[src/rtl/npc_pkg.sv]
// Shared types and defaults for the next-PC unit.
package npc_pkg;

  localparam int unsigned NPC_XLEN       = 32;
  localparam int unsigned NPC_INC        = 4;
  localparam int unsigned NPC_ALIGN_BITS = 2;
  localparam logic [31:0] NPC_RESET_VEC  = 32'h0000_0000;
  localparam logic [31:0] NPC_EXC_VEC    = 32'h8000_0180;

  typedef enum logic [1:0] {
    RUN  = 2'd0,
    HOLD = 2'd1,
    PEND = 2'd2
  } npc_state_e;

  typedef enum logic [2:0] {
    SRC_SEQ = 3'd0,
    SRC_BR  = 3'd1,
    SRC_J   = 3'd2,
    SRC_JR  = 3'd3,
    SRC_EXC = 3'd4
  } npc_src_e;

endpackage

[src/rtl/npc_priority_sel.sv]
// Fixed-priority next-PC source select: exc > jr > jump > taken branch > sequential.
module npc_priority_sel
  import npc_pkg::*;
#(
  parameter int unsigned XLEN = NPC_XLEN
) (
  input  logic            exc_req_i,
  input  logic [XLEN-1:0] exc_tgt_i,
  input  logic            jr_req_i,
  input  logic [XLEN-1:0] jr_tgt_i,
  input  logic            j_req_i,
  input  logic [XLEN-1:0] j_tgt_i,
  input  logic            br_req_i,
  input  logic [XLEN-1:0] br_tgt_i,
  input  logic [XLEN-1:0] seq_tgt_i,
  output logic [XLEN-1:0] sel_tgt_o,
  output logic            any_redirect_o,
  output npc_src_e        src_o
);

  // Priority encode the request bits and pick the matching target.
  always_comb begin
    sel_tgt_o      = seq_tgt_i;
    any_redirect_o = 1'b1;
    src_o          = SRC_SEQ;
    if (exc_req_i) begin
      sel_tgt_o = exc_tgt_i;
      src_o     = SRC_EXC;
    end else if (jr_req_i) begin
      sel_tgt_o = jr_tgt_i;
      src_o     = SRC_JR;
    end else if (j_req_i) begin
      sel_tgt_o = j_tgt_i;
      src_o     = SRC_J;
    end else if (br_req_i) begin
      sel_tgt_o = br_tgt_i;
      src_o     = SRC_BR;
    end else begin
      any_redirect_o = 1'b0;
    end
  end

endmodule

[src/rtl/next_pc_unit.sv]
// Program counter owner for the fetch stage: source select, stall hold and
// deferred redirect. Optional exception source enabled by NPC_EXCEPTION_EN.
module next_pc_unit
  import npc_pkg::*;
#(
  parameter int unsigned     XLEN       = NPC_XLEN,
  parameter logic [XLEN-1:0] RESET_VEC  = XLEN'(NPC_RESET_VEC),
  parameter logic [XLEN-1:0] EXC_VEC    = XLEN'(NPC_EXC_VEC),
  parameter int unsigned     INC        = NPC_INC,
  parameter int unsigned     ALIGN_BITS = NPC_ALIGN_BITS
) (
  input  logic            clk,
  input  logic            rst,
  input  logic            stall,
  input  logic            branch,
  input  logic            zero,
  input  logic [XLEN-1:0] branch_target,
  input  logic            jump,
  input  logic [XLEN-1:0] jump_target,
  input  logic            jr,
  input  logic [XLEN-1:0] jr_target,
`ifdef NPC_EXCEPTION_EN
  input  logic            exc,
`endif
  output logic [XLEN-1:0] pc,
  output logic [XLEN-1:0] pc_plus_inc,
  output logic            redirect_taken,
  output logic            misalign
);

  localparam logic [XLEN-1:0] LOW_MASK = XLEN'((64'd1 << ALIGN_BITS) - 64'd1);

  npc_state_e      state_q, state_d;
  logic [XLEN-1:0] pc_q, pc_d;
  logic [XLEN-1:0] pend_q, pend_d;
  logic            redir_q, redir_d;
  logic            misal_q, misal_d;

  logic            exc_req;
  logic [XLEN-1:0] sel_tgt;
  logic            any_redirect;
  npc_src_e        src;
  logic [XLEN-1:0] apply_tgt;
  logic            apply_redir;

`ifdef NPC_EXCEPTION_EN
  assign exc_req = exc;
`else
  assign exc_req = 1'b0;
`endif

  assign pc_plus_inc = pc_q + XLEN'(INC);

  npc_priority_sel #(.XLEN(XLEN)) u_sel (
    .exc_req_i      (exc_req),
    .exc_tgt_i      (EXC_VEC),
    .jr_req_i       (jr),
    .jr_tgt_i       (jr_target),
    .j_req_i        (jump),
    .j_tgt_i        (jump_target),
    .br_req_i       (branch & zero),
    .br_tgt_i       (branch_target),
    .seq_tgt_i      (pc_plus_inc),
    .sel_tgt_o      (sel_tgt),
    .any_redirect_o (any_redirect),
    .src_o          (src)
  );

  // Next-state, next-PC and pulse generation.
  always_comb begin
    state_d     = state_q;
    pc_d        = pc_q;
    pend_d      = pend_q;
    redir_d     = 1'b0;
    misal_d     = 1'b0;
    apply_tgt   = sel_tgt;
    apply_redir = 1'b0;
    case (state_q)
      RUN, HOLD: begin
        if (stall) begin
          if (any_redirect) begin
            pend_d  = sel_tgt;
            state_d = PEND;
          end else begin
            state_d = HOLD;
          end
        end else begin
          apply_tgt   = sel_tgt;
          apply_redir = any_redirect;
          state_d     = RUN;
        end
      end
      PEND: begin
        if (stall) begin
          if (any_redirect) pend_d = sel_tgt;
        end else begin
          // Only an exception may supersede the deferred target on release.
          apply_tgt   = (src == SRC_EXC) ? sel_tgt : pend_q;
          apply_redir = 1'b1;
          state_d     = RUN;
        end
      end
      default: state_d = RUN;
    endcase
    if (!stall && state_q != npc_state_e'(2'd3)) begin
      pc_d    = apply_tgt & ~LOW_MASK;
      redir_d = apply_redir;
      misal_d = apply_redir & (|(apply_tgt & LOW_MASK));
    end
  end

  // State and PC registers with synchronous reset.
  always_ff @(posedge clk) begin
    if (rst) begin
      state_q <= RUN;
      pc_q    <= RESET_VEC;
      pend_q  <= '0;
      redir_q <= 1'b0;
      misal_q <= 1'b0;
    end else begin
      state_q <= state_d;
      pc_q    <= pc_d;
      pend_q  <= pend_d;
      redir_q <= redir_d;
      misal_q <= misal_d;
    end
  end

  assign pc             = pc_q;
  assign redirect_taken = redir_q;
  assign misalign       = misal_q;

endmodule

[config.mk]
export PLATFORM = ihp-sg13g2
export DESIGN_NAME = next_pc_unit
export DESIGN_NICKNAME = d
export VERILOG_FILES = /design/src/rtl/npc_pkg.sv /design/src/rtl/npc_priority_sel.sv /design/src/rtl/next_pc_unit.sv
export SDC_FILE = /design/constraint.sdc
export NUM_CORES = 1
export LEC_CHECK = 0
export ABC_AREA = 0
export BUFFER_PORTS_ARGS = -buffer_cell sg13g2_buf_1
export CORE_UTILIZATION = 36
export DETAILED_ROUTE_END_ITERATION = 10
export SYNTH_ARGS = -nofsm -noshare
export SYNTH_HDL_FRONTEND = slang
export SYNTH_HIERARCHICAL = 1
export SYNTH_SLANG_ARGS = --single-unit
[constraint.sdc]
create_clock -name clk -period 1.8 [get_ports clk]
set_input_delay 0.36 -clock clk [delete_from_list [all_inputs] [get_ports clk]]
set_output_delay 0.36 -clock clk [all_outputs]
set_load 0.01 [all_outputs]
==> impl_results.md, run 1 <==
- Status: finished, violations left
- Failing checks: max-fanout violations, negative setup slack
- VDD IR max: 6.658 mV
- Worst Path Arrival: 1540 ps
- Total number of vias: 5364
- TritonCTS clock tree: built
- Crit-path max FO: 7
- Biggest cell delay along the critical path: 180 ps
- Pre-CTS setup slack: -68.91 ps
- Hold Worst Slack: 294.2 ps
- IO buf count: 164
- Setup slack after layout: -100.6 ps
- Synth Register Bits: 66
- Final setup vio count: 18
- Power Dens Cells: 382.6 nW/um^2
- Synth Cell Area: 8965 sq um
- Synth Instances: 672
- Post-synth cell types: 29
- NumNets Final: 1151
- Family with the most delay on the worst path: simple AND/OR/NAND/NOR gates
- Final HPWL DP: 18.79 mm
- Total Routed Length: 23.17 mm
- Share of cells above drive strength 1: 6.698%
- Most frequent cells in the layout: buf_1 (269), o21ai_1 (95), inv_1 (80), nand2_1 (79), tiehi (69)
- Crit path depth: 9
- Slew headroom: 82.31%
- Commonest non-fill, non-tap cell in the layout: buf_1
- Tmin final: 1901 ps
- RePlAce Congestion: 0.5519
- Final Hold Viols: 0
- Ant diodes: 0
- Post-CTS Hold Fix Bufs: 0
- Wire length per cell: 21.86 um
- First-pass GRT wire length: 35.00 mm
- Register-to-Register Path Depth: 14
- RSZ-0062 raised after global routing: true
- Largest net degree at the start of global routing: 65
- # IOs: 169
- Post-Syn Area per Cell: 13.34 sq um
- Die area: 37170 sq um
- Critical path launch point: pc[5]$_SDFFE_PP0P_
- DRT iter0 DRCs: 226
- Detail Route Antenna Nets: 0
- R2R setup slack: -50 ps
- Initial Utilization: 36.74%
- TritonRoute pass-1 iters: 5
- GRT overflow: 0
- Worst path buffer plus inverter count: 4
- CTS H-tree lvls: 4
- Max Cap Viol: 0
- Sequence of cells on the critical path: and4_1 -> nand3_1 -> buf_4 -> nor4_2 -> buf_2 -> nand3_1 -> xnor2_1 -> buf_1 -> buf_1
- Die X: 192.8 um
- Initial antenna violation count: 0
- Final worst-path cycle share: 105.6%
- R2r startpoint: pc[5]$_SDFFE_PP0P_
- Clk pin slew, worst setup/hold paths: 30 ps
- Vias in the first global route: 5310
- Area Overhead vs Synth: 39.18%
- Crit Path Category: register to output pin
- CP max-delay cell: dfrbpq_1
- Core Footprint: 24400 sq um
- Register area: 3237 sq um
- Clock sink count: 66
- CTS max path bufs: 2
- Synth warn: 4
- Area occupied by multi-input gates: 4841 sq um
- GRT Total Usage: 8.332%
- Max-fanout violation count: 1
- CP Launch Type: register
- Element type at the critical path end: output pin
- Clock Tree Root: buf_8
- Critical Path RT: 1440 ps
- Die Y: 192.8 um
- Worst hold path class: register to register
- Number of fill cells: 1525
- Pleak: 792.5 nW
- Register area share after synthesis: 36.07%
- Capturing point of the worst reg2reg path: pc[30]$_SDFFE_PP0P_
- FMAX: 0.5261 GHz
- # Taps: 0
- Residual DRC: 0
- Vias/cell: 5.060
- Post-synth top flop: dfrbpq_1
- Count of pins over their slew limit: 0
- Row count: 41
- Setup crit end: pc_plus_inc[30]
- Worst Skew: 6.892 ps
- Worst slew pin tran: 443.6 ps
- Number of buffers created by CTS: 17
- Clock latency on the worst-skew pair: 300 ps
==> state kept, by name, summed over array words and instances, names as in the netlist <==
signal          flops
state_q             2
pc                 30
redirect_taken      1
pend_q             32
misalign            1
==> worst min-delay path by stage <==
stage | from | slack, ps | cells past startpoint | to
after CTS | stall | 290 | 3 | state_q[0]$_SDFFE_PP0P_
after global routing | stall | 300 | 3 | state_q[0]$_SDFFE_PP0P_
final | pend_q[28]$_SDFFE_PP0P_ | 290 | 2 | pend_q[28]$_SDFFE_PP0P_
after detailed placement | pend_q[30]$_SDFFE_PP0P_ | 290 | 2 | pend_q[30]$_SDFFE_PP0P_
after floorplan | pend_q[1]$_SDFFE_PP0P_ | 280 | 2 | pend_q[1]$_SDFFE_PP0P_
after global placement | pend_q[13]$_SDFFE_PP0P_ | 290 | 2 | pend_q[13]$_SDFFE_PP0P_
==> synth_stat cells (all sizes together), types with 4 or more instances <==
cell type / n / area [sq um]
xnor2: 23 / 333.8
inv: 66 / 359.3
a221oi: 32 / 464.5
xor2: 6 / 87.09
nand4: 6 / 65.32
nor2: 38 / 275.8
nand2b: 70 / 645.9
buf: 60 / 540.7
mux2: 30 / 544.3
and2: 5 / 45.36
nor3: 4 / 50.80
dfrbpq: 66 / 3233
nand3: 10 / 90.72
nand2: 81 / 587.9
o21ai: 95 / 861.8
a21oi: 66 / 598.8
==> kinds of logic (layout without fill, tap and decap cells) <==
| kind of cell | after synthesis | after routing | share of synthesized area, % |
|---|---|---|---|
| compound gates | 193 | 193 | 21.47 |
| xor+xnor | 29 | 29 | 4.695 |
| buf+inv | 126 | 407 | 10.04 |
| flops | 66 | 66 | 36.07 |
| mux | 30 | 30 | 6.072 |
| other cells | 2 | 109 | 0.1619 |
| simple gates | 226 | 226 | 21.49 |
==> cell type report <==
type	instances	share of cell area [%]
multi-input cells	478	38.80
repair buffers	310	19.43
clock inverters	14	0.6107
inverters	66	2.879
tie cells	109	6.340
flip-flops and latches	66	25.94
clock buffers	17	6.006
==> routing by layer <==
layer	wire length (um)	track usage [%]
Metal2	12480	20.79
Metal3	10160	13.28
Metal4	528	0
Metal5	2	0
==> tightest hold or removal path: stages, from the launching register on <==
cell	delay (ps)
dfrbpq_1	170
nand2_1	30
a21oi_1	50
==> power breakdown <==
part           total [mW]  internal [mW]  switching [mW]
logic               0.715          0.312           0.402
registers            2.15           2.12          0.0355
clock network        1.91           1.35           0.556
==> what timing repair did <==
item                       in CTS  in global routing
gates resized for setup         9                 19
setup buffers                  16                 16
pin swaps                      16                 32
setup endpoints to repair      24                 51
==> metrics by stage <==
stage	TNS (ps)	power, mW	cell area, sq um	utilization [%]	instances
finish	-848.9	4.774	12480	51.14	1060
global route	-6516	4.970	12480	51.14	1060
CTS	-996.6	4.787	12310	50.44	1044
floorplan	0	2.596	9743	-	779
detailed placement	-119.3	2.851	11330	46.45	997
global placement	-85.53	2.844	11330	46.45	997
No activity file was read; power rests on OpenSTA's default activity.
==> run 2, diff against run 1 <==
--- a/config.mk
+++ b/config.mk
@@ -9,6 +9,7 @@
 export BUFFER_PORTS_ARGS = -buffer_cell sg13g2_buf_1
 export CORE_UTILIZATION = 36
 export DETAILED_ROUTE_END_ITERATION = 10
+export SKIP_LAST_GASP = 1
 export SYNTH_ARGS = -nofsm -noshare
 export SYNTH_HDL_FRONTEND = slang
 export SYNTH_HIERARCHICAL = 1
==> run 2 against run 1 <==
The flow still finishes with violations (max-fanout violations, negative setup slack). Register-to-register slack hardly changed. Largest cell class unchanged. Setup slack better by 1.2 ps. Core utilization hardly changed. Die area stayed put.
==> impl_results.md, run 2 (synthesis results as in run 1) <==
- Residual DRC: 0 (unchanged)
- Count of pins over their slew limit: 0 (unchanged)
- Clock Tree Root: buf_8 (unchanged)
- Total Routed Length: 23.15 mm (was 23.17 mm)
- Pleak: 792.7 nW (was 792.5 nW)
- Commonest non-fill, non-tap cell in the layout: buf_1 (unchanged)
- Die area: 37170 sq um (unchanged)
- Power Dens Cells: 382.7 nW/um^2 (was 382.6 nW/um^2)
- # IOs: 169 (unchanged)
- Most frequent cells in the layout: buf_1 (272), o21ai_1 (95), inv_1 (80), nand2_1 (79), tiehi (69) (was buf_1 (269), o21ai_1 (95), inv_1 (80), nand2_1 (79), tiehi (69))
- Tmin final: 1899 ps (was 1901 ps)
- Ant diodes: 0 (unchanged)
- Largest net degree at the start of global routing: 65 (unchanged)
- Failing checks: max-fanout violations, negative setup slack (unchanged)
- R2r startpoint: pc[5]$_SDFFE_PP0P_ (unchanged)
- Status: finished, violations left (unchanged)
- Die X: 192.8 um (unchanged)
- Crit Path Category: register to output pin (unchanged)
- FMAX: 0.5265 GHz (was 0.5261 GHz)
- RePlAce Congestion: 0.5519 (unchanged)
- Clock latency on the worst-skew pair: 300 ps (about the same)
- Vias/cell: 5.053 (was 5.060)
- Slew headroom: 82.30% (was 82.31%)
- Initial antenna violation count: 0 (unchanged)
- Pre-CTS setup slack: -68.91 ps (unchanged)
- Die Y: 192.8 um (unchanged)
- Worst hold path class: register to register (unchanged)
- Post-route cell area: 12470 sq um (was 12480 sq um)
- CTS H-tree lvls: 4 (unchanged)
- Setup slack after layout: -99.42 ps (was -100.6 ps)
- Initial Utilization: 36.74% (unchanged)
- Clock sink count: 66 (unchanged)
- Top reg by flops: pend_q (unchanged)
- Final setup vio count: 18 (unchanged)
- VDD IR max: 6.664 mV (was 6.658 mV)
- Number of buffers created by CTS: 17 (unchanged)
- CP Launch Type: register (unchanged)
- GRT Total Usage: 8.332% (unchanged)
- Final HPWL DP: 18.79 mm (unchanged)
- Element type at the critical path end: output pin (unchanged)
- Post-CTS Hold Fix Bufs: 0 (unchanged)
- Max Cap Viol: 0 (unchanged)
- Worst Skew: 6.890 ps (was 6.892 ps)
- DRT iter0 DRCs: 233 (was 226)
- Crit-path max FO: 7 (unchanged)
- Worst Path Arrival: 1540 ps (about the same)
- Final Hold Viols: 0 (unchanged)
- Detail Route Antenna Nets: 0 (unchanged)
- Share of cells above drive strength 1: 6.415% (was 6.698%)
- TritonRoute pass-1 iters: 5 (unchanged)
- GRT overflow: 0 (unchanged)
- Row count: 41 (unchanged)
- Vias in the first global route: 5310 (unchanged)
- Area Overhead vs Synth: 39.12% (was 39.18%)
- Flip-flop count of the largest register after layout: 32 (unchanged)
- RSZ-0062 raised after global routing: true (unchanged)
- IO buf count: 164 (unchanged)
- Wire length per cell: 21.84 um (was 21.86 um)
- Max-fanout violation count: 1 (unchanged)
- Final worst-path cycle share: 105.5% (was 105.6%)
- First-pass GRT wire length: 35.00 mm (unchanged)
- Dpl cell area: 11330 sq um (unchanged)
- # Taps: 0 (unchanged)
- Critical path launch point: pc[5]$_SDFFE_PP0P_ (unchanged)
- Clk pin slew, worst setup/hold paths: 30 ps (about the same)
- Core Footprint: 24400 sq um (unchanged)
- Setup TNS: -828.5 ps (was -848.9 ps)
- NumNets Final: 1151 (unchanged)
- Final core utilization: 51.12% (was 51.14%)
- TritonCTS clock tree: built (unchanged)
- Worst slew pin tran: 443.8 ps (was 443.6 ps)
- Critical Path RT: 1440 ps (about the same)
- Hold wc startpoint: pend_q[28]$_SDFFE_PP0P_ (unchanged)
- CTS max path bufs: 2 (unchanged)
- Total number of vias: 5356 (was 5364)
- R2R setup slack: -50 ps (about the same)
## run 2: cell count changes in the layout (fill, tap and decap cells not counted)
cell,change
buf_1,+3
buf_2,-3
## run 2: area by class of cell
type	count	area, sq um
Clock inverter	14	76.20
Tie cell	109	791.1
Sequential cell	66	3237
Timing Repair Buffer	310	2419
Fill cell	1525	11930
Multi-Input combinational cell	478	4841
Inverter	66	359.3
Clock buffer	17	749.3
## run 2: worst paths after layout
path / to / depth (start not counted)
max: pc_plus_inc[30] / 9
min: pend_q[28]$_SDFFE_PP0P_ / 2
max reg2reg: pc[30]$_SDFFE_PP0P_ / 14
min reg2reg: pend_q[28]$_SDFFE_PP0P_ / 2
## run 2: repair_timing
item / in CTS / in global routing
endpoints found under the setup margin: 24 / 51
gates resized for setup: 9 / 16
setup buffers: 16 / 16
pin swaps: 15 / 31
## run 2: worst max-delay path, cell delays in order, from the launching register on
cell and delay [ps]:
dfrbpq_1 180, and4_1 180, nand3_1 100, buf_4 120
nor4_2 120, buf_2 130, nand3_1 120, xnor2_1 120
buf_1 90, buf_1 90
## run 2: layer usage
layer	GRT usage [%]	wire [um]	vias to the layer above
Metal1	-	-	2954
Metal2	20.79	12470	2313
Metal3	13.28	10140	87
Metal4	0	537	2
Metal5	0	2	-
## run 2: report_power, final
part	internal, mW	switching [mW]	total (mW)
logic	0.311	0.402	0.714
registers	2.12	0.0356	2.15
clock network	1.35	0.556	1.91
## run 2: metrics by stage
stage | hold slack [ps] | total power, mW | cells
CTS | 292.7 | 4.787 | 1044
floorplan | 275.1 | 2.596 | 779
detailed placement | 288.9 | 2.851 | 997
global placement | 285.2 | 2.844 | 997
finish | 294.2 | 4.773 | 1060
global route | 297.7 | 4.969 | 1060
==> run 3, diff against run 2 <==
==> constraint.sdc (replaced) <==
create_clock -name clk -period 1.8 [get_ports clk]
set_input_delay 0.18 -clock clk [delete_from_list [all_inputs] [get_ports clk]]
set_output_delay 0.18 -clock clk [all_outputs]
set_load 0.01 [all_outputs]
==> run 3 against run 2 <==
The run ends with max-fanout violations unresolved. Via count about the same. Critical endpoint is now pc[21]$_SDFFE_PP0P_. Combinational power decreased by 2%. Final area decreased by 0.64%. Global-route usage increased by 0.19 points. Largest power group unchanged. Largest cell class unchanged.
==> impl_results.md, run 3 (synthesis results as in run 1) <==
- Status: finished, violations left (unchanged)
- Failing checks: max-fanout violations (was max-fanout violations, negative setup slack)
- Worst Path Arrival: 1940 ps (was 1540 ps)
- Final core utilization: 50.79% (was 51.12%)
- TritonRoute pass-1 iters: 4 (was 5)
- Tmin final: 1770 ps (was 1899 ps)
- Crit Path Category: register to register (was register to output pin)
- Post-CTS Hold Fix Bufs: 0 (unchanged)
- Most frequent cells in the layout: buf_1 (262), o21ai_1 (95), inv_1 (80), nand2_1 (75), tiehi (69) (was buf_1 (272), o21ai_1 (95), inv_1 (80), nand2_1 (79), tiehi (69))
- Die Y: 192.8 um (unchanged)
- VDD IR max: 3.484 mV (was 6.664 mV)
- Biggest cell delay along the critical path: 200 ps (was 180 ps)
- Element type at the critical path end: register (was output pin)
- Hold Worst Slack: 108.5 ps (was 294.2 ps)
- Vias/cell: 5.110 (was 5.053)
- DRT Metal2 WL: 13.25 mm (was 12.47 mm)
- First-pass GRT wire length: 35.78 mm (was 35.00 mm)
- Power Dens Cells: 384.6 nW/um^2 (was 382.7 nW/um^2)
- CP Launch Type: register (unchanged)
- CP max-delay cell: a221oi_1 (was dfrbpq_1)
- Register-to-Register Path Depth: 12 (was 14)
- Clock sink count: 66 (unchanged)
- # Taps: 0 (unchanged)
- GRT Total Usage: 8.518% (was 8.332%)
- Clock Tree Root: buf_8 (unchanged)
- Die X: 192.8 um (unchanged)
- Worst hold path class: primary input to register (was register to register)
- Vias in the first global route: 5324 (was 5310)
- TritonCTS clock tree: built (unchanged)
- Setup TNS: 0 ps (was -828.5 ps)
- Number of buffers created by CTS: 17 (unchanged)
- Worst Skew: 4.893 ps (was 6.890 ps)
- Core Footprint: 24400 sq um (unchanged)
- Pleak: 799.9 nW (was 792.7 nW)
- CTS H-tree lvls: 4 (unchanged)
- Ant diodes: 0 (unchanged)
- Crit-path max FO: 4 (was 7)
- Hold wc startpoint: stall (was pend_q[28]$_SDFFE_PP0P_)
- Post-route cell area: 12390 sq um (was 12470 sq um)
- Max-fanout violation count: 1 (unchanged)
- Top reg by flops: pend_q (unchanged)
- Most used cell, CP: nand3_1
- Count of pins over their slew limit: 0 (unchanged)
- Critical Path RT: 1970 ps (was 1440 ps)
- Max Cap Viol: 0 (unchanged)
- Setup slack after layout: 30.49 ps (was -99.42 ps)
- Pre-CTS setup slack: -122.2 ps (was -68.91 ps)
- Slew headroom: 77.66% (was 82.30%)
- Clock latency on the worst-skew pair: 290 ps (was 300 ps)
- Row count: 41 (unchanged)
- Initial antenna violation count: 0 (unchanged)
- Share of cells above drive strength 1: 6.870% (was 6.415%)
- Wire length per cell: 22.45 um (was 21.84 um)
- GRT overflow: 0 (unchanged)
- Sequence of cells on the critical path: and4_1 -> nand3_1 -> buf_8 -> nor3_2 -> buf_2 -> nand3_1 -> xnor2_1 -> o21ai_1 -> a221oi_1 -> inv_1 -> mux2_1 -> a21oi_1 (was and4_1 -> nand3_1 -> buf_4 -> nor4_2 -> buf_2 -> nand3_1 -> xnor2_1 -> buf_1 -> buf_1)
- Largest net degree at the start of global routing: 65 (unchanged)
- FMAX: 0.5651 GHz (was 0.5265 GHz)
- Flip-flop count of the largest register after layout: 32 (unchanged)
- RePlAce Congestion: 0.5561 (was 0.5519)
- Metal4 WL: 504 um (was 537 um)
- Worst slew pin tran: 560.2 ps (was 443.8 ps)
- RSZ-0062 raised after global routing: true (unchanged)
- Area Overhead vs Synth: 38.23% (was 39.12%)
- # IOs: 169 (unchanged)
- Die area: 37170 sq um (unchanged)
- Dpl cell area: 11300 sq um (was 11330 sq um)
- Initial Utilization: 36.74% (unchanged)
- Power, Total: 4.766 mW (was 4.773 mW)
- Residual DRC: 0 (unchanged)
- Final HPWL DP: 18.95 mm (was 18.79 mm)
- Total number of vias: 5355 (was 5356)
- IO buf count: 164 (unchanged)
- NumNets Final: 1139 (was 1151)
- CTS max path bufs: 2 (unchanged)
- Total Routed Length: 23.53 mm (was 23.15 mm)
- Detail Route Antenna Nets: 0 (unchanged)
- Hold Path Depth: 3 (was 2)
- DRT iter0 DRCs: 239 (was 233)
- Placed cells: 996 (was 997)
- Clk pin slew, worst setup/hold paths: 30 ps (about the same)
- Final Non-Filler Cells: 1048 (was 1060)
- R2r startpoint: pc[4]$_SDFFE_PP0P_ (was pc[5]$_SDFFE_PP0P_)
- Final setup vio count: 0 (was 18)
- Metal3 Wirelength: 9.777 mm (was 10.14 mm)
- Final worst-path cycle share: 98.31% (was 105.5%)
- Commonest non-fill, non-tap cell in the layout: buf_1 (unchanged)
- Critical path launch point: pc[4]$_SDFFE_PP0P_ (was pc[5]$_SDFFE_PP0P_)
- Final Hold Viols: 0 (unchanged)
run 3: cell count changes in the layout (fill, tap and decap cells not counted), sizes merged:
cell,change
buf,-12
run 3: worst max-delay path: cells and delay by family (launching register included):
family	cells	cell delay, ps
AND/OR/NAND/NOR	4	570
AO/OA/AOI/OAI	3	350
buffers and inverters	3	310
flip-flops	1	180
XOR/XNOR	1	120
multiplexers	1	120
run 3: repair_timing:
item | CTS | global route
setup buffers | 6 | 15
resized for setup | 3 | 24
setup endpoints to repair | 21 | 38
cloned | 0 | 0
pin swaps | 10 | 42
run 3: layout make-up:
type                    instances  area (sq um)
multi-input cells             478          4868
clock inverters                14         76.20
tie cells                     109         791.1
clock buffers                  17         749.3
flip-flops and latches         66          3237
repair buffers                298          2312
inverters                      66         359.3
fillers                      1517         12010
run 3: final timing paths:
path / end / slack, ps
setup / recovery: pc[21]$_SDFFE_PP0P_ / 30
hold / removal: state_q[0]$_SDFFE_PP0P_ / 110
setup reg to reg: pc[21]$_SDFFE_PP0P_ / 30
hold reg to reg: pend_q[29]$_SDFFE_PP0P_ / 300
run 3: report_power, final:
group	internal (mW)	switching [mW]	total, mW
registers	2.12	0.0389	2.15
logic	0.300	0.403	0.703
clock network	1.35	0.557	1.91
run 3: per-layer routing:
layer / global-route usage (%) / part of all wire (%)
Metal5: 0 / 0
Metal3: 13.04 / 42
Metal2: 21.93 / 56
Metal4: 0 / 2.1
